This design was run with modified .lib files in place of the original ASAP7 PDK's. Gate delays, capacitances and power were changed (see the excerpt below), so these are not the results of the original ASAP7. The PDK's .lef, .gds and wire RC files are unchanged.

<file path="src/rtl/konami_cs_decoder.sv">
// konami_cs_decoder: registered chip-select generator with per-region
// wait states. Optional macro: KONAMI_CSDEC_BUSERR_EN (enables bus_err).
module konami_cs_decoder #(
   parameter int ADDR_W = 16,
   parameter int NUM_CS = 4,
   parameter int WS_W = 3,
   parameter logic [NUM_CS*ADDR_W-1:0] CS_BASE = 64'h4000_0000_0000_5F80,
   parameter logic [NUM_CS*ADDR_W-1:0] CS_MASK = 64'hC000_FC00_FC00_FF80,
   parameter logic [NUM_CS*WS_W-1:0] CS_WS = 12'h081,
   parameter logic [2*NUM_CS-1:0] CS_QUAL = 8'h24,
   localparam int IDX_W = $clog2(NUM_CS)
) (
   input  logic              clk,
   input  logic              reset,
   input  logic              req,
   input  logic [ADDR_W-1:0] addr,
   input  logic              rmrd,
   output logic [NUM_CS-1:0] cs_n,
   output logic              ack,
   output logic              bus_err,
   output logic [IDX_W-1:0]  hit_idx,
   output logic              busy
);

   typedef enum logic [1:0] {
      S_IDLE,
      S_WAIT,
      S_ACK,
      S_HOLD
   } state_t;

   state_t            state;
   logic [WS_W-1:0]   cnt;
   logic [NUM_CS-1:0] match;
   logic              hit;
   logic [IDX_W-1:0]  hit_sel;
   logic [WS_W-1:0]   ws_sel;

   // Per-region address window compare, qualified by rmrd
   for (genvar i = 0; i < NUM_CS; i++) begin : g_match
      localparam logic [ADDR_W-1:0] BASE = CS_BASE[i*ADDR_W +: ADDR_W];
      localparam logic [ADDR_W-1:0] MASK = CS_MASK[i*ADDR_W +: ADDR_W];
      localparam logic [1:0] QUAL = CS_QUAL[2*i +: 2];
      logic win;
      logic qual_ok;
      assign win = (addr & MASK) == (BASE & MASK);
      assign qual_ok = (QUAL == 2'b00)
                    || ((QUAL == 2'b01) && !rmrd)
                    || ((QUAL == 2'b10) && rmrd);
      assign match[i] = win && qual_ok;
   end

   // Priority select: scanning downward lets the lowest index win
   always_comb begin
      hit = 1'b0;
      hit_sel = '0;
      ws_sel = '0;
      for (int i = NUM_CS - 1; i >= 0; i--) begin
         if (match[i]) begin
            hit = 1'b1;
            hit_sel = IDX_W'(i);
            ws_sel = CS_WS[i*WS_W +: WS_W];
         end
      end
   end

   // Transaction FSM with registered chip selects, ack and busy
   always_ff @(posedge clk) begin
      if (reset) begin
         state <= S_IDLE;
         cnt <= '0;
         cs_n <= '1;
         ack <= 1'b0;
         hit_idx <= '0;
         busy <= 1'b0;
      end else begin
         ack <= 1'b0;
         case (state)
            S_IDLE: begin
               if (req) begin
                  state <= S_WAIT;
                  busy <= 1'b1;
                  cnt <= hit ? ws_sel : '0;
                  cs_n <= hit ? ~(NUM_CS'(1) << hit_sel) : '1;
                  hit_idx <= hit ? hit_sel : '0;
               end
            end
            S_WAIT: begin
               if (!req) begin
                  state <= S_IDLE;
                  busy <= 1'b0;
                  cs_n <= '1;
                  cnt <= '0;
               end else if (cnt == '0) begin
                  state <= S_ACK;
                  ack <= 1'b1;
               end else begin
                  cnt <= cnt - 1'b1;
               end
            end
            S_ACK: begin
               state <= S_HOLD;
            end
            S_HOLD: begin
               if (!req) begin
                  state <= S_IDLE;
                  busy <= 1'b0;
                  cs_n <= '1;
               end
            end
            default: begin
               state <= S_IDLE;
               busy <= 1'b0;
               cs_n <= '1;
            end
         endcase
      end
   end

`ifdef KONAMI_CSDEC_BUSERR_EN
   logic miss;

   // Remember a missed decode and flag it alongside its ack
   always_ff @(posedge clk) begin
      if (reset) begin
         miss <= 1'b0;
         bus_err <= 1'b0;
      end else begin
         if (state == S_IDLE && req) begin
            miss <= !hit;
         end
         bus_err <= (state == S_WAIT) && req && (cnt == '0) && miss;
      end
   end
`else
   assign bus_err = 1'b0;
`endif

endmodule

</file>
<file path="config.mk">
export PLATFORM = asap7
export DESIGN_NAME = konami_cs_decoder
export DESIGN_NICKNAME = d
export VERILOG_FILES = /design/src/rtl/konami_cs_decoder.sv
export SDC_FILE = /design/constraint.sdc
export NUM_CORES = 1
export LEC_CHECK = 0
export BUFFER_PORTS_ARGS = -buffer_cell BUFx2_ASAP7_75t_R
export CAP_MARGIN = 30
export CORE_ASPECT_RATIO = 0.9
export CORE_MARGIN = 1.2
export CORE_UTILIZATION = 53
export CORNER = TC
export DETAILED_ROUTE_END_ITERATION = 7
export MAX_ROUTING_LAYER = M5
export PLACE_DENSITY = 0.84
export SYNTH_ARGS = -nofsm -noshare
export SYNTH_HDL_FRONTEND = slang
export SYNTH_SLANG_ARGS = --single-unit
export TC_NLDM_LIB_FILES = /design/modified/asap7sc7p5t_AO_RVT_TT_nldm_211120.lib /design/modified/asap7sc7p5t_INVBUF_RVT_TT_nldm_220122.lib /design/modified/asap7sc7p5t_OA_RVT_TT_nldm_211120.lib /design/modified/asap7sc7p5t_SIMPLE_RVT_TT_nldm_211120.lib /design/modified/asap7sc7p5t_SEQ_RVT_TT_nldm_220123.lib
</file>
<file path="constraint.sdc">
# times in ps, capacitances in fF
create_clock -name clk -period 430 [get_ports clk]
set_input_delay 43 -clock clk [delete_from_list [all_inputs] [get_ports clk]]
set_output_delay 43 -clock clk [all_outputs]
set_load 2 [all_outputs]
</file>
<file path="asap7_excerpts/config.mk">
# From asap7/config.mk (excerpt)
# A value set with ?= is a default, which the design's own settings replace.
export DONT_USE_CELLS          = *x1p*_ASAP7* *xp*_ASAP7*
export DONT_USE_CELLS          += SDF* ICG*
export PLACE_DENSITY ?= 0.60
export MIN_ROUTING_LAYER       ?= M2
export MIN_CLK_ROUTING_LAYER   ?= M4
export MAX_ROUTING_LAYER       ?= M7
</file>
<file path="asap7_excerpts/tech.lef">
# From asap7/lef/asap7_tech_1x_201209.lef (excerpt)
LAYER M2
  TYPE ROUTING ;
  DIRECTION HORIZONTAL ;
  WIDTH 0.018 ;
  PITCH 0.045 0.036 ;
END M2
LAYER M3
  TYPE ROUTING ;
  DIRECTION VERTICAL ;
  PITCH 0.036 ;
  WIDTH 0.018 ;
END M3
LAYER M4
  TYPE ROUTING ;
  DIRECTION HORIZONTAL ;
  PITCH 0.048 ;
  WIDTH 0.024 ;
END M4
LAYER M5
  TYPE ROUTING ;
  DIRECTION VERTICAL ;
  PITCH 0.048 ;
  WIDTH 0.024 ;
END M5
LAYER M6
  TYPE ROUTING ;
  DIRECTION HORIZONTAL ;
  PITCH 0.064 ;
  WIDTH 0.032 ;
END M6
LAYER M7
  TYPE ROUTING ;
  DIRECTION VERTICAL ;
  PITCH 0.064 ;
  WIDTH 0.032 ;
  TYPE ROUTING ;
  DIRECTION VERTICAL ;
END M7
# From asap7/lef/asap7sc7p5t_28_R_1x_220121a.lef (excerpt)
SITE asap7sc7p5t
  CLASS CORE ;
  SIZE 0.054 BY 0.270 ;
END asap7sc7p5t
</file>
<file path="asap7_excerpts/setRC.tcl">
# From asap7/setRC.tcl (excerpt)
# Resistance in kohm and capacitance in fF, per um of wire. Final timing uses extracted values instead.
set_layer_rc -layer M2 -resistance 4.62311E-02 -capacitance 1.84542E-01
set_layer_rc -layer M3 -resistance 3.63251E-02 -capacitance 1.53955E-01
set_layer_rc -layer M4 -resistance 2.03083E-02 -capacitance 1.89434E-01
set_layer_rc -layer M5 -resistance 1.93005E-02 -capacitance 1.71593E-01
set_layer_rc -layer M6 -resistance 1.18619E-02 -capacitance 1.76146E-01
set_layer_rc -layer M7 -resistance 1.25311E-02 -capacitance 1.47030E-01
set_wire_rc -signal -resistance 3.23151E-02 -capacitance 1.73323E-01
set_wire_rc -clock -resistance 5.13971E-02 -capacitance 1.44549E-01
</file>
<file path="asap7_excerpts/modified/cells.lib">
/* modified .lib (not the original values) */
/* An excerpt, not the whole library; the values are the modified ones that the flow read. Cells:
   for some kinds of gate, the type with the most total area after synthesis of the first run. Some
   cells of the worst setup path after layout of the first run are included. Delay tables are given
   for some arcs of that path, cut to the rows and columns near its slews and loads. Where several
   tables fit an arc's edges, the slowest sets its delay; tables that set no delay on this path are
   left out. Further tables are examples, with their first few index points only. Units and nominal
   conditions, the same in each file, are given once. Other cells, attributes and tables are
   omitted. */
/* /design/modified/asap7sc7p5t_AO_RVT_TT_nldm_211120.lib (modified) */
library (asap7sc7p5t_AO_RVT_TT_nldm_211120) {
  delay_model : table_lookup;
  capacitive_load_unit (1,ff);
  leakage_power_unit : "1pW";
  time_unit : "1ps";
  voltage_unit : "1V";
  nom_voltage : 0.7;
  lu_table_template (delay_template_7x7_x1) {
    variable_1 : input_net_transition;
    variable_2 : total_output_net_capacitance;
  }
  power_lut_template (power_template_7x7_x1) {
    variable_1 : input_transition_time;
    variable_2 : total_output_net_capacitance;
  }
  cell (AO21x1_ASAP7_75t_R) {
    area : 0.08748;
    leakage_power () {
      value : 167.44;
    }
    pin (Y) {
      direction : output;
      function : "(A1 * A2) + (B)";
      internal_power () {
        related_pin : "B";
        when : "(!A1 * !A2)";
        rise_power (power_template_7x7_x1) {
          index_1 ("5, 10, 20");
          index_2 ("0.72, 1.44, 2.88");
          values ( \
            "0.143522, 0.149279, 0.153992", \
            "0.137615, 0.143047, 0.147933", \
            "0.131827, 0.136405, 0.142571" \
          );
        }
      }
    }
    pin (A1) {
      direction : input;
      capacitance : 0.533784;
    }
    pin (A2) {
      direction : input;
      capacitance : 0.547219;
    }
    pin (B) {
      direction : input;
      capacitance : 0.547908;
    }
  }
  cell (AOI221x1_ASAP7_75t_R) {
    area : 0.20412;
    pin (Y) {
      direction : output;
      function : "(!A1 * !B1 * !C) + (!A1 * !B2 * !C) + (!A2 * !B1 * !C) + (!A2 * !B2 * !C)";
      timing () {
        related_pin : "B2";
        timing_sense : negative_unate;
        timing_type : combinational;
        when : "(A1 * !A2 * B1 * !C)";
        cell_rise (delay_template_7x7_x1) {
          index_1 ("20, 40");
          index_2 ("0.72, 1.44, 2.88");
          values ( \
            "22.8748, 28.4582, 39.3962", \
            "27.9296, 34.4778, 46.0934" \
          );
        }
      }
    }
    pin (A1) {
      direction : input;
      capacitance : 0.846986;
    }
    pin (A2) {
      direction : input;
      capacitance : 0.802044;
    }
    pin (B1) {
      direction : input;
      capacitance : 0.846682;
    }
    pin (B2) {
      direction : input;
      capacitance : 0.807461;
    }
    pin (C) {
      direction : input;
      capacitance : 0.834484;
    }
  }
}
/* /design/modified/asap7sc7p5t_INVBUF_RVT_TT_nldm_220122.lib (modified) */
library (asap7sc7p5t_INVBUF_RVT_TT_nldm_211120) {
  lu_table_template (delay_template_7x7_x1) {
    variable_1 : input_net_transition;
    variable_2 : total_output_net_capacitance;
  }
  cell (BUFx3_ASAP7_75t_R) {
    area : 0.08748;
    leakage_power () {
      value : 257.841;
    }
    pin (Y) {
      direction : output;
      function : "A";
      timing () {
        related_pin : "A";
        timing_sense : positive_unate;
        timing_type : combinational;
        cell_rise (delay_template_7x7_x1) {
          index_1 ("5, 10, 20");
          index_2 ("1.44, 2.88");
          values ( \
            "17.7896, 20.5819", \
            "19.8453, 22.6236", \
            "23.6632, 26.4139" \
          );
        }
      }
    }
    pin (A) {
      direction : input;
      capacitance : 0.560335;
    }
  }
  cell (INVx1_ASAP7_75t_R) {
    area : 0.04374;
    leakage_power () {
      value : 55.7631;
    }
    pin (Y) {
      direction : output;
      function : "!A";
    }
    pin (A) {
      direction : input;
      capacitance : 0.588932;
    }
  }
  cell (INVx3_ASAP7_75t_R) {
    area : 0.0729;
    pin (Y) {
      direction : output;
      function : "!A";
      timing () {
        related_pin : "A";
        timing_sense : negative_unate;
        timing_type : combinational;
        cell_fall (delay_template_7x7_x1) {
          index_1 ("80, 160");
          index_2 ("1.44, 2.88, 5.76");
          values ( \
            "19.1454, 26.0097, 36.354", \
            "24.5524, 33.9019, 48.1886" \
          );
        }
      }
    }
    pin (A) {
      direction : input;
      capacitance : 1.67852;
    }
  }
}
/* /design/modified/asap7sc7p5t_OA_RVT_TT_nldm_211120.lib (modified) */
library (asap7sc7p5t_OA_RVT_TT_nldm_211120) {
  lu_table_template (delay_template_7x7_x1) {
    variable_1 : input_net_transition;
    variable_2 : total_output_net_capacitance;
  }
  cell (OA211x2_ASAP7_75t_R) {
    area : 0.11664;
    pin (Y) {
      direction : output;
      function : "(A1 * B * C) + (A2 * B * C)";
      timing () {
        related_pin : "B";
        timing_sense : positive_unate;
        timing_type : combinational;
        when : "(A1 * A2 * C)";
        cell_fall (delay_template_7x7_x1) {
          index_1 ("20, 40");
          index_2 ("1.44, 2.88");
          values ( \
            "69.4349, 76.3951", \
            "82.5691, 89.4372" \
          );
        }
      }
    }
    pin (A1) {
      direction : input;
      capacitance : 0.600353;
    }
    pin (A2) {
      direction : input;
      capacitance : 0.635797;
    }
    pin (B) {
      direction : input;
      capacitance : 0.484389;
    }
    pin (C) {
      direction : input;
      capacitance : 0.497478;
    }
  }
  cell (OA21x2_ASAP7_75t_R) {
    area : 0.10206;
    leakage_power () {
      value : 181.378;
    }
    pin (Y) {
      direction : output;
      function : "(A1 * B) + (A2 * B)";
      timing () {
        related_pin : "A1";
        timing_sense : positive_unate;
        timing_type : combinational;
        cell_fall (delay_template_7x7_x1) {
          index_1 ("10, 20, 40, 80");
          index_2 ("1.44, 2.88, 5.76");
          values ( \
            "43.4521, 49.4669, 59.4049", \
            "47.8179, 53.8257, 63.7697", \
            "55.7731, 61.8226, 71.8376", \
            "67.6432, 74.0781, 84.4309" \
          );
        }
      }
    }
    pin (A1) {
      direction : input;
      capacitance : 0.682261;
    }
    pin (A2) {
      direction : input;
      capacitance : 0.719416;
    }
    pin (B) {
      direction : input;
      capacitance : 0.704364;
    }
  }
}
/* /design/modified/asap7sc7p5t_SIMPLE_RVT_TT_nldm_211120.lib (modified) */
library (asap7sc7p5t_SIMPLE_RVT_TT_nldm_211120) {
  lu_table_template (delay_template_7x7_x1) {
    variable_1 : input_net_transition;
    variable_2 : total_output_net_capacitance;
  }
  power_lut_template (power_template_7x7_x1) {
    variable_1 : input_transition_time;
    variable_2 : total_output_net_capacitance;
  }
  cell (AND3x1_ASAP7_75t_R) {
    area : 0.08748;
    leakage_power () {
      value : 138.041;
    }
    pin (Y) {
      direction : output;
      function : "(A * B * C)";
      timing () {
        related_pin : "A";
        timing_sense : positive_unate;
        timing_type : combinational;
        cell_rise (delay_template_7x7_x1) {
          index_1 ("5, 10");
          index_2 ("0.72, 1.44");
          values ( \
            "26.5029, 31.0796", \
            "28.0708, 32.7047" \
          );
        }
      }
    }
    pin (A) {
      direction : input;
      capacitance : 0.572062;
    }
    pin (B) {
      direction : input;
      capacitance : 0.536425;
    }
    pin (C) {
      direction : input;
      capacitance : 0.535721;
    }
  }
  cell (NAND2x1_ASAP7_75t_R) {
    area : 0.08748;
    leakage_power () {
      value : 134.116;
    }
    pin (Y) {
      direction : output;
      function : "(!A) + (!B)";
      timing () {
        related_pin : "A";
        timing_sense : negative_unate;
        timing_type : combinational;
        cell_rise (delay_template_7x7_x1) {
          index_1 ("5, 10");
          index_2 ("0.72, 1.44, 2.88");
          values ( \
            "14.6317, 18.8112, 26.9631", \
            "17.0504, 21.3671, 29.4918" \
          );
        }
      }
    }
    pin (A) {
      direction : input;
      capacitance : 0.881263;
    }
    pin (B) {
      direction : input;
      capacitance : 0.881395;
    }
  }
  cell (NOR2x1_ASAP7_75t_R) {
    area : 0.08748;
    leakage_power () {
      value : 61.5471;
    }
    pin (Y) {
      direction : output;
      function : "(!A * !B)";
      timing () {
        related_pin : "A";
        timing_sense : negative_unate;
        timing_type : combinational;
        cell_rise (delay_template_7x7_x1) {
          index_1 ("5, 10, 20");
          index_2 ("0.72, 1.44");
          values ( \
            "11.2054, 14.5927", \
            "13.0207, 16.4348", \
            "15.903, 19.702" \
          );
        }
      }
    }
    pin (A) {
      direction : input;
      capacitance : 1.2517;
    }
    pin (B) {
      direction : input;
      capacitance : 1.27147;
    }
  }
  cell (OR3x1_ASAP7_75t_R) {
    area : 0.08748;
    leakage_power () {
      value : 110.641;
    }
    pin (Y) {
      direction : output;
      function : "(A) + (B) + (C)";
      timing () {
        related_pin : "A";
        timing_sense : positive_unate;
        timing_type : combinational;
        cell_rise (delay_template_7x7_x1) {
          index_1 ("5, 10, 20");
          index_2 ("0.72, 1.44, 2.88");
          values ( \
            "18.0944, 22.2564, 30.1658", \
            "20.3733, 24.5275, 32.4493", \
            "24.2833, 28.4475, 36.3781" \
          );
        }
      }
      internal_power () {
        related_pin : "C";
        rise_power (power_template_7x7_x1) {
          index_1 ("5, 10");
          index_2 ("0.72, 1.44");
          values ( \
            "0.133306, 0.138883", \
            "0.128391, 0.133865" \
          );
        }
      }
    }
    pin (A) {
      direction : input;
      capacitance : 0.609254;
    }
    pin (B) {
      direction : input;
      capacitance : 0.569654;
    }
    pin (C) {
      direction : input;
      capacitance : 0.569948;
    }
  }
  cell (TIELOx1_ASAP7_75t_R) {
    area : 0.04374;
    leakage_power () {
      value : 2.23505;
    }
    pin (L) {
      direction : output;
      function : "0";
    }
  }
}
/* /design/modified/asap7sc7p5t_SEQ_RVT_TT_nldm_220123.lib (modified) */
library (asap7sc7p5t_SEQ_RVT_TT_nldm_220123) {
  lu_table_template (delay_template_7x7) {
    variable_1 : input_net_transition;
    variable_2 : total_output_net_capacitance;
  }
  power_lut_template (passive_power_template_7x1) {
    variable_1 : input_transition_time;
  }
  cell (DFFHQNx1_ASAP7_75t_R) {
    area : 0.2916;
    leakage_power () {
      value : 243.521;
    }
    pin (QN) {
      direction : output;
      function : "IQN";
      timing () {
        related_pin : "CLK";
        timing_sense : non_unate;
        timing_type : rising_edge;
        cell_rise (delay_template_7x7) {
          index_1 ("10, 20, 40");
          index_2 ("2.88, 5.76, 11.52");
          values ( \
            "87.8418, 106.869, 140.667", \
            "92.5018, 111.531, 145.328", \
            "100.236, 119.259, 153.076" \
          );
        }
      }
    }
    pin (CLK) {
      direction : input;
      capacitance : 0.43201;
      internal_power () {
        when : "(!D * !QN)";
        fall_power (passive_power_template_7x1) {
          index_1 ("5, 10");
          values ( \
            "0.677128, 0.673078" \
          );
        }
      }
    }
    pin (D) {
      direction : input;
      capacitance : 0.508528;
    }
    ff (IQN,IQNN) {
      clocked_on : "CLK";
      next_state : "!D";
    }
  }
}
</file>
Results with the modified .lib:
The excerpt's cells in the synthesized netlist of the first run
Cells by type: DFFHQNx1 (count 13, area 3.791 um^2); AO21x1 (count 8, area 0.700 um^2); OR3x1 (count 8, area 0.700 um^2); INVx1 (count 15, area 0.656 um^2); OA21x2 (count 4, area 0.408 um^2); AND3x1 (count 4, area 0.350 um^2); NAND2x1 (count 4, area 0.350 um^2); NOR2x1 (count 4, area 0.350 um^2); OA211x2 (count 3, area 0.350 um^2); AOI221x1 (count 1, area 0.204 um^2); BUFx3 (count 2, area 0.175 um^2); INVx3 (count 1, area 0.073 um^2); TIELOx1 (count 1, area 0.044 um^2); other types (13) (count 24, area 2.683 um^2); all cells (count 92, area 10.833 um^2).

Worst setup path after layout of the first run, arc by arc
With extracted wires. A load is pins plus wire; the timer also models wire resistance, so a delay can differ from the table's value at that load.

Path type: register to register. Launch clock arrival: 47.1 ps.

Arc by arc: DFFHQNx1 (pins CLK -> QN, transitions rise -> rise, wire delay to the input 0.0 ps, input slew 25.9 ps, output load 8.22 fF, arc delay 127.5 ps); INVx3 (pins A -> Y, transitions rise -> fall, wire delay to the input 1.6 ps, input slew 121.2 ps, output load 2.82 fF, arc delay 29.7 ps); OA21x2 (pins A1 -> Y, transitions fall -> fall, wire delay to the input 0.1 ps, input slew 37.1 ps, output load 3.34 fF, arc delay 62.1 ps); OA211x2 (pins B -> Y, transitions fall -> fall, wire delay to the input 0.3 ps, input slew 31.9 ps, output load 0.95 fF, arc delay 74.9 ps); AOI221x1 (pins B2 -> Y, transitions fall -> rise, wire delay to the input 0.1 ps, input slew 23.6 ps, output load 0.76 fF, arc delay 24.1 ps).

Arrival: 367.4 ps. Data required time: 459.4 ps. Setup slack: 91.9 ps.

Results with the modified .lib:
==> metrics, run 1 <==
status=finished, final reports clean; # port buffers=20; CP max stage cell=DFFHQNx1; Clock Latency Late Sink=around 47 ps; Area Overhead vs Synth=20.2%; top cells by area, synth=DFFHQNx1, AO21x1, OR3x1; Starting Density=0.569; Util after Layout=0.684; minimum clock period=~340 ps; Die H=6.69 um; drt first-iter violations=26; worst setup margin=~90 ps; asr flop ratio synth=0; RSZ-0062 raised after global routing=no; DR WL/cell=between 1 and 1.5 um; Max Freq=around 3000 MHz; Routed Antenna Nets=0; post-synth cell types=26; hold buffers post-CTS=0; die area=between 40 and 50 um^2; Worst Setup End Kind=flop; CP Data Arrival Time=roughly 370 ps; DR pass1 iterations=3; largest net degree at the start of global routing=14; layout net count=approximately 130; final setup violating endpoints=0; clock slew at reported path FFs=around 26 ps; routed via count=about 810; Synth top area share=0.350; vias in the first global route=~850; Synth Net Count=approximately 110; Die W=approximately 7.2 um; Post-Syn Instances=92; Synth area leader=DFFHQNx1; r2r startpoint=state[0]; yosys warns=1; CP startpoint=state[0]; GR Overflow Total=0; max_cap viols=0; HP Class=in2reg; row count=15; Place WS=slightly above 100 ps; clock sink count=13; cts repair resizes=0; Slew Viols, Final=0; DR vias/cell=roughly 5.7; worst path required time=~460 ps; HPWL Detailed=159 um; number of register bits inferred by synthesis=13; Antenna Cells=0; final WL=199 um; P_leak=12.2 nW; crit share post-route=0.786; clock skew=around 2.5 ps; Cell Chain, Critical Path=INVx3, OA21x2, OA211x2, AOI221x1; DP Cell Count=around 140; Final Instance Count excl. Fillers=between 100 and 150; routed wl M4=between 10 and 15 um; All-Layer GR Usage=0.0752; first-pass GRT wire length=roughly 340 um; # fillers=roughly 120; max incr delay on CP=~130 ps; length of routed M3 wiring=approximately 95 um; VDD IR max=roughly 2.6 mV; M2 wire length=between 80 and 90 um; core box area=19.0 um^2; share of layout cells above drive strength 1=0.360; CTS buffer count=3; Avg Inst Size Synth=0.118 um^2; most frequent cells in the layout=BUFx2, INVx1, DFFHQNx1; Post-CTS Setup Bufs=0; prevailing post-synth register cell=DFFHQNx1; Crit Path Category=reg2reg; Worst Tran Pin Value=121 ps; DRC violations left=0; Seq/Total Area, Yosys=0.350; Fin Setup TNS=0 ps; power density over the cells=roughly 8300 mW/mm^2; Cell Area, Synth=10.8 um^2; hold path start=reset; clock root buffer=BUFx2; gp weighted congestion=between 0.4 and 0.5; startpoint type of the worst setup path=flop; Critical Path Fanout Max=9; Top Ports=29; CTS tree=done; final hold vios=0; most common cell after layout, fill and taps aside=BUFx2; worst relative slew slack=0.621; H-tree depth=1; Max clock buf depth=2
-- path summary, 6_finish.rpt --
kind                            endpoint  slack [ps]  depth (start not counted)
worst max-delay path              cnt[1]          92                          4
worst min-delay path              cnt[2]          28                          2
worst max register to register    cnt[1]          92                          4
worst min register to register    cnt[2]          90                          1
-- critical path, delay by kind of cell, from the launching register on --
| kind | cells | cell delay (ps) |
|---|---|---|
| flip-flops | 1 | 127 |
| buffers and inverters | 1 | 30 |
| AO/OA/AOI/OAI | 3 | 161 |
-- layout make-up --
class | instances | area, um^2 | area share
Timing Repair Buffer | 20 | 1.46 | 0.112
Multi-Input combinational cell | 57 | 5.83 | 0.448
Clock buffer | 4 | 0.292 | 0.0224
Sequential cell | 13 | 3.79 | 0.291
Inverter | 16 | 0.729 | 0.0560
Tie cell | 1 | 0.0437 | 0.00336
Tap cell | 30 | 0.875 | 0.0672
-- cells in the mapped netlist, types with 3 or more instances --
library cell / instances
OR3x1: 8
OR2x2: 4
OA211x2: 3
DFFHQNx1: 13
NOR2x1: 4
OAI21x1: 3
INVx1: 15
OA21x2: 4
NAND2x1: 4
AO21x1: 8
AND3x1: 4
-- power by group --
| group | internal (mW) | total (mW) | switching, mW |
|---|---|---|---|
| registers | 0.0466 | 0.0502 | 0.00363 |
| logic | 0.0173 | 0.0294 | 0.0121 |
| clock network | 0.0175 | 0.0282 | 0.0107 |
-- kinds of logic (layout without fill, tap and decap cells) --
| family | after synthesis | count (layout) | synth area share |
|---|---|---|---|
| flip-flops | 13 | 13 | 0.350 |
| AND/OR/NAND/NOR | 34 | 34 | 0.297 |
| buffers and inverters | 21 | 40 | 0.108 |
| AO/OA/AOI/OAI | 23 | 23 | 0.241 |
| other | 1 | 1 | 0.00404 |
-- metrics by stage --
stage	instance area (um^2)	total power, mW	hold slack (ps)
floorplan	10.8	0.0762	62.3
global placement	12.7	0.0808	83.9
detailed placement	12.7	0.0813	85.9
CTS	13.0	0.108	27.9
global route	13.0	0.111	26.6
finish	13.0	0.108	27.9
-- per-layer routing --
metal | vias up | part of all wire | GRT usage
M3 | 35 | 0.48 | 0.118
M4 | 11 | 0.055 | 0.0176
M6 | 0 | 0 | -
M2 | 413 | 0.42 | 0.115
M1 | 348 | - | -
M5 | 0 | 0.045 | 0.0308
M7 | - | 0 | -
-- sequential cells by signal (all words and copies together) (netlist names) --
register / count
state: 2
cs_n: 4
busy: 1
ack: 1
hit_idx: 2
cnt: 3
No activity file was read; power rests on OpenSTA's default activity.
==> run 2: changes to the inputs <==
Settings changed: CORE_UTILIZATION 53 to 45, PLACE_DENSITY 0.84 to 0.76.
Clock period 430 ps to 290 ps, I/O delays scaled along.
Results with the modified .lib:
==> run 2 against run 1 <==
  * Cell count rose by 11%
  * Fmax increased by 17%
  * Die area up 11%
  * Largest cell class unchanged
==> metrics, run 2 (synthesized netlist as in run 1, its figures left out) <==
startpoint type of the worst setup path=flop; DR pass1 iterations=2; status=finished, final reports clean; Place WS=between 1.5 and 2 ps; DR WL/cell=between 1 and 1.5 um; final hold slack=13.5 ps; HPWL Detailed=approximately 170 um; max_cap viols=0; CP Data Arrival Time=around 320 ps; CTS buffer count=3; Area Overhead vs Synth=31.9%; Clock Latency Late Sink=46 ps; most common cell after layout, fill and taps aside=BUFx2; crit share post-route=0.998; power density over the cells=roughly 12000 mW/mm^2; worst path required time=between 300 and 400 ps; DRC violations left=0; vias in the first global route=~850; final setup violating endpoints=0; clock sink count=13; number of flip-flops in the largest register=4; clock skew=~2.3 ps; NetSw=approximately 40 uW; drt first-iter violations=24; gp weighted congestion=0.518; final hold vios=0; Critical Path Fanout Max=9; Starting Density=0.494; GR Overflow Total=0; # port buffers=20; VDD IR max=approximately 5.0 mV; M2 wire length=around 85 um; Crit Path Category=reg2reg; Routed Antenna Nets=0; HP Class=in2reg; Max clock buf depth=2; routed wl M4=between 15 and 20 um; share of layout cells above drive strength 1=0.427; Top Ports=29; Comb power frac=0.347; Slew Viols, Final=0; worst setup margin=between 0.4 and 0.5 ps; CTS tree=done; core box area=~22 um^2; routed via count=approximately 870; hold buffers post-CTS=0; Antenna Cells=0; clock slew at reported path FFs=between 20 and 30 ps; RSZ-0062 raised after global routing=yes; H-tree depth=1; Int Power=about 130 uW; length of routed M3 wiring=just under 90 um; clock root buffer=BUFx2; row count=16; final WL=around 200 um; Die H=7.05 um; P_leak=approximately 15 nW; minimum clock period=approximately 290 ps; Die W=around 7.6 um; layout net count=~150; Post-DP Area=13.9 um^2; top flop regs=cs_n (4), cnt (3); Worst Setup End Kind=flop; worst relative slew slack=0.797; Worst Tran Pin Value=~65 ps; most frequent cells in the layout=BUFx2, INVx1, DFFHQNx1; All-Layer GR Usage=0.0645; Reg power frac=0.414; die area=53.4 um^2; sw frac=0.230; Max Freq=approximately 3500 MHz; first-pass GRT wire length=between 300 and 400 um; Top reg by flops=cs_n; largest net degree at the start of global routing=14; Design Area, Final=14.3 um^2; Clock Power Share=0.239; Util after Layout=0.652; DR vias/cell=between 5 and 6
==> run 2: cell count changes in the layout (fill, tap and decap cells not counted) <==
cell / before / now
BUFx6f: 0 / 1
INVx3: 1 / 0
INVx4: 0 / 1
BUFx3: 0 / 12
==> run 2: area by class of cell <==
| type | instances | area, um^2 |
|---|---|---|
| Sequential cell | 13 | 3.79 |
| Multi-Input combinational cell | 57 | 5.83 |
| Fill cell | 146 | 7.64 |
| Clock buffer | 4 | 0.292 |
| Tie cell | 1 | 0.0437 |
| Tap cell | 32 | 0.933 |
| Inverter | 16 | 0.744 |
| Timing Repair Buffer | 33 | 2.65 |
==> run 2: critical path, cell delays in order (launching register included) <==
cell and delay, ps:
DFFHQNx1 80, BUFx6f 31, INVx4 12, OA21x2 51
OA211x2 74, AOI221x1 23
==> run 2: path summary, 6_finish.rpt <==
| path | startpoint | to | slack (ps) | cells after the start |
|---|---|---|---|---|
| worst max-delay path | state[0] | cnt[1] | 0.5 | 5 |
| worst min-delay path | reset | state[1] | 14 | 2 |
| worst min register to register | hit_idx[0] | hit_idx[0] | 99 | 2 |
| worst max register to register | state[0] | cnt[1] | 0.5 | 5 |
==> run 2: routing by layer <==
metal  part of all wire  global-route usage  vias up
M7                    0                   -        -
M2                 0.43               0.103      446
M4                0.090              0.0237       11
M5                0.035              0.0207        0
M3                 0.44              0.0954       40
M6                    0                   -        0
M1                    -                   -      374
==> run 2: through the flow <==
stage	setup TNS (ps)	instances	power (mW)
after global routing	-9.63	156	0.178
after floorplan	0	92	0.113
after detailed placement	0	151	0.133
after CTS	0	156	0.173
after global placement	0	151	0.132
final	0	156	0.172
==> run 2: what timing repair did <==
action | 4_1_cts | 5_1_grt
pin swaps | 1 | 0
gates resized for setup | 1 | 0
endpoints found under the setup margin | 2 | 1
cloned | 0 | 0
setup buffers | 1 | 0
==> run 2: power groups by stage <==
stage	registers, mW	clock network [mW]	logic, mW
floorplan	0.0745	0	0.0387
global placement	0.0742	0	0.0578
detailed placement	0.0743	0	0.0583
CTS	0.0714	0.0417	0.0599
global route	0.0716	0.0435	0.0624
finish	0.0713	0.0412	0.0597
==> run 3: changes to the inputs <==
--- a/config.mk
+++ b/config.mk
@@ -11,3 +11,3 @@
 export CORE_MARGIN = 1.2
-export CORE_UTILIZATION = 45
+export CORE_UTILIZATION = 50
 export CORNER = TC
@@ -15,3 +15,3 @@
 export MAX_ROUTING_LAYER = M5
-export PLACE_DENSITY = 0.76
+export PLACE_DENSITY = 0.8
 export SYNTH_ARGS = -nofsm -noshare
==> constraint.sdc (replaced) <==
# times in ps, capacitances in fF
create_clock -name clk -period 330 [get_ports clk]
set_input_delay 82.5 -clock clk [delete_from_list [all_inputs] [get_ports clk]]
set_output_delay 82.5 -clock clk [all_outputs]
set_load 2 [all_outputs]
Results with the modified .lib:
==> run 3 against run 2 <==
  * Core utilization up 5.4 points
  * Worst hold slack better by 63 ps
  * Combinational power decreased by 19%
  * Clock power shrank 11%
  * Critical path depth stayed put
  * Cell count fell by 3.2%
  * First-iteration DRC count is 29% higher
  * Power down 14%
  * Highest routed layer unchanged
  * Critical endpoint is now hit_idx[0]
  * Cell area down 2.8%
==> metrics, run 3 (synthesized netlist as in run 1, its figures left out) <==
number of flip-flops in the largest register=4; startpoint type of the worst setup path=flop; cts repair resizes=0; HP Class=in2reg; clock skew=2.31 ps; r2r startpoint=state[1]; layout net count=142; Worst Setup End Kind=flop; max incr delay on CP=~110 ps; delay-heaviest family, CP=flip-flops; Top reg by flops=cs_n; Die W=around 7.3 um; routed via count=894; Die H=between 6 and 7 um; most frequent cells in the layout=BUFx2, INVx1, DFFHQNx1; CP max stage cell=DFFHQNx1; worst relative slew slack=0.763; Worst Hold Endpoint=cs_n[0]; DR pass1 iterations=2; Max Freq=3240 MHz; worst path required time=357 ps; clock slew at reported path FFs=roughly 26 ps; vias in the first global route=around 870; All-Layer GR Usage=0.0748; Routed Antenna Nets=0; # port buffers=20; hold buffers post-CTS=0; worst reg2reg setup slack=approximately 21 ps; Antenna Cells=0; share of layout cells above drive strength 1=0.413; R2R cell count=5; max_cap viols=0; Buf/Inv on CP=1; Area Overhead vs Synth=28.3%; clock sink count=13; top flop regs=cs_n (4), cnt (3); H-tree depth=1; VDD IR max=4.13 mV; Slew Viols, Final=0; hold path start=reset; clock root buffer=BUFx2; RSZ-0062 raised after global routing=no; crit share post-route=0.936; Max clock buf depth=2; final setup violating endpoints=0; Cell Chain, Critical Path=BUFx3, NAND2x1, OR2x2, AO21x1, OAI21x1; Crit Path Category=reg2reg; DRC violations left=0; final hold slack=about 77 ps; largest net degree at the start of global routing=13; Clock Latency Late Sink=47 ps; Final Power=between 100 and 150 uW; drt first-iter violations=31; Top Ports=29; CP Data Arrival Time=336 ps; first-pass GRT wire length=~350 um; Critical Path Fanout Max=6; final hold vios=0; gp weighted congestion=roughly 0.5; DR WL/cell=approximately 1.3 um; core box area=19.7 um^2; die area=~50 um^2; most common cell after layout, fill and taps aside=BUFx2; CTS tree=done; Starting Density=0.550; FF-to-FF End=hit_idx[0]; worst hold stages=3; status=finished, final reports clean; Worst Tran Pin Value=approximately 76 ps; HPWL Detailed=171 um; Post-CTS Setup Bufs=0; DR vias/cell=5.92; final WL=about 200 um; power density over the cells=~11000 mW/mm^2; minimum clock period=approximately 300 ps; GR Overflow Total=0; P_leak=around 14 nW; CTS buffer count=3; row count=15
-- run 3: changes by cell type in the layout (fill, tap and decap cells not counted), sizes merged --
cell	change
BUF	-3
-- run 3: worst max path at each step --
stage	start	depth (start not counted)	slack (ps)	to
after global placement	addr[13]	5	-11	cnt[1]
after global routing	state[1]	5	10	hit_idx[0]
after detailed placement	addr[13]	5	-13	cnt[1]
after CTS	state[1]	5	21	hit_idx[0]
final	state[1]	5	21	hit_idx[0]
after floorplan	addr[13]	4	21	cnt[1]
-- run 3: worst min-delay path, stage by stage --
cell,delay [ps]
BUFx2,18
INVx1,26
NAND3x1,18
-- run 3: where the power goes --
group          switching [mW]  leakage (nW)  internal [mW]
sequential            0.00239          3.04         0.0607
combinational          0.0188          10.4         0.0293
clock                  0.0140         0.344         0.0228
-- run 3: metal layers --
metal,vias to the layer above,track usage,wire (um)
M6,0,-,0
M4,13,0.0303,21
M2,455,0.119,83
M7,-,-,0
M1,368,-,-
M3,58,0.107,89
M5,0,0.0266,8
-- run 3: per-stage QoR --
stage	setup slack (ps)	std cells	setup TNS [ps]	util	area (um^2)
6_report	21.1	151	0	0.706	13.9
5_1_grt	9.71	151	0	0.706	13.9
3_5_place_dp	-12.6	147	-12.6	0.691	13.6
3_3_place_gp	-11.2	147	-11.2	0.691	13.6
2_1_floorplan	20.6	92	0	-	10.8
4_1_cts	21.1	151	0	0.706	13.9
-- run 3: layout make-up --
cell class                      count  area, um^2
Timing Repair Buffer               30        2.33
Multi-Input combinational cell     57        5.83
Sequential cell                    13        3.79
Tie cell                            1      0.0437
Clock buffer                        4       0.292
Inverter                           16       0.729
Tap cell                           30       0.875
Fill cell                         118        5.79
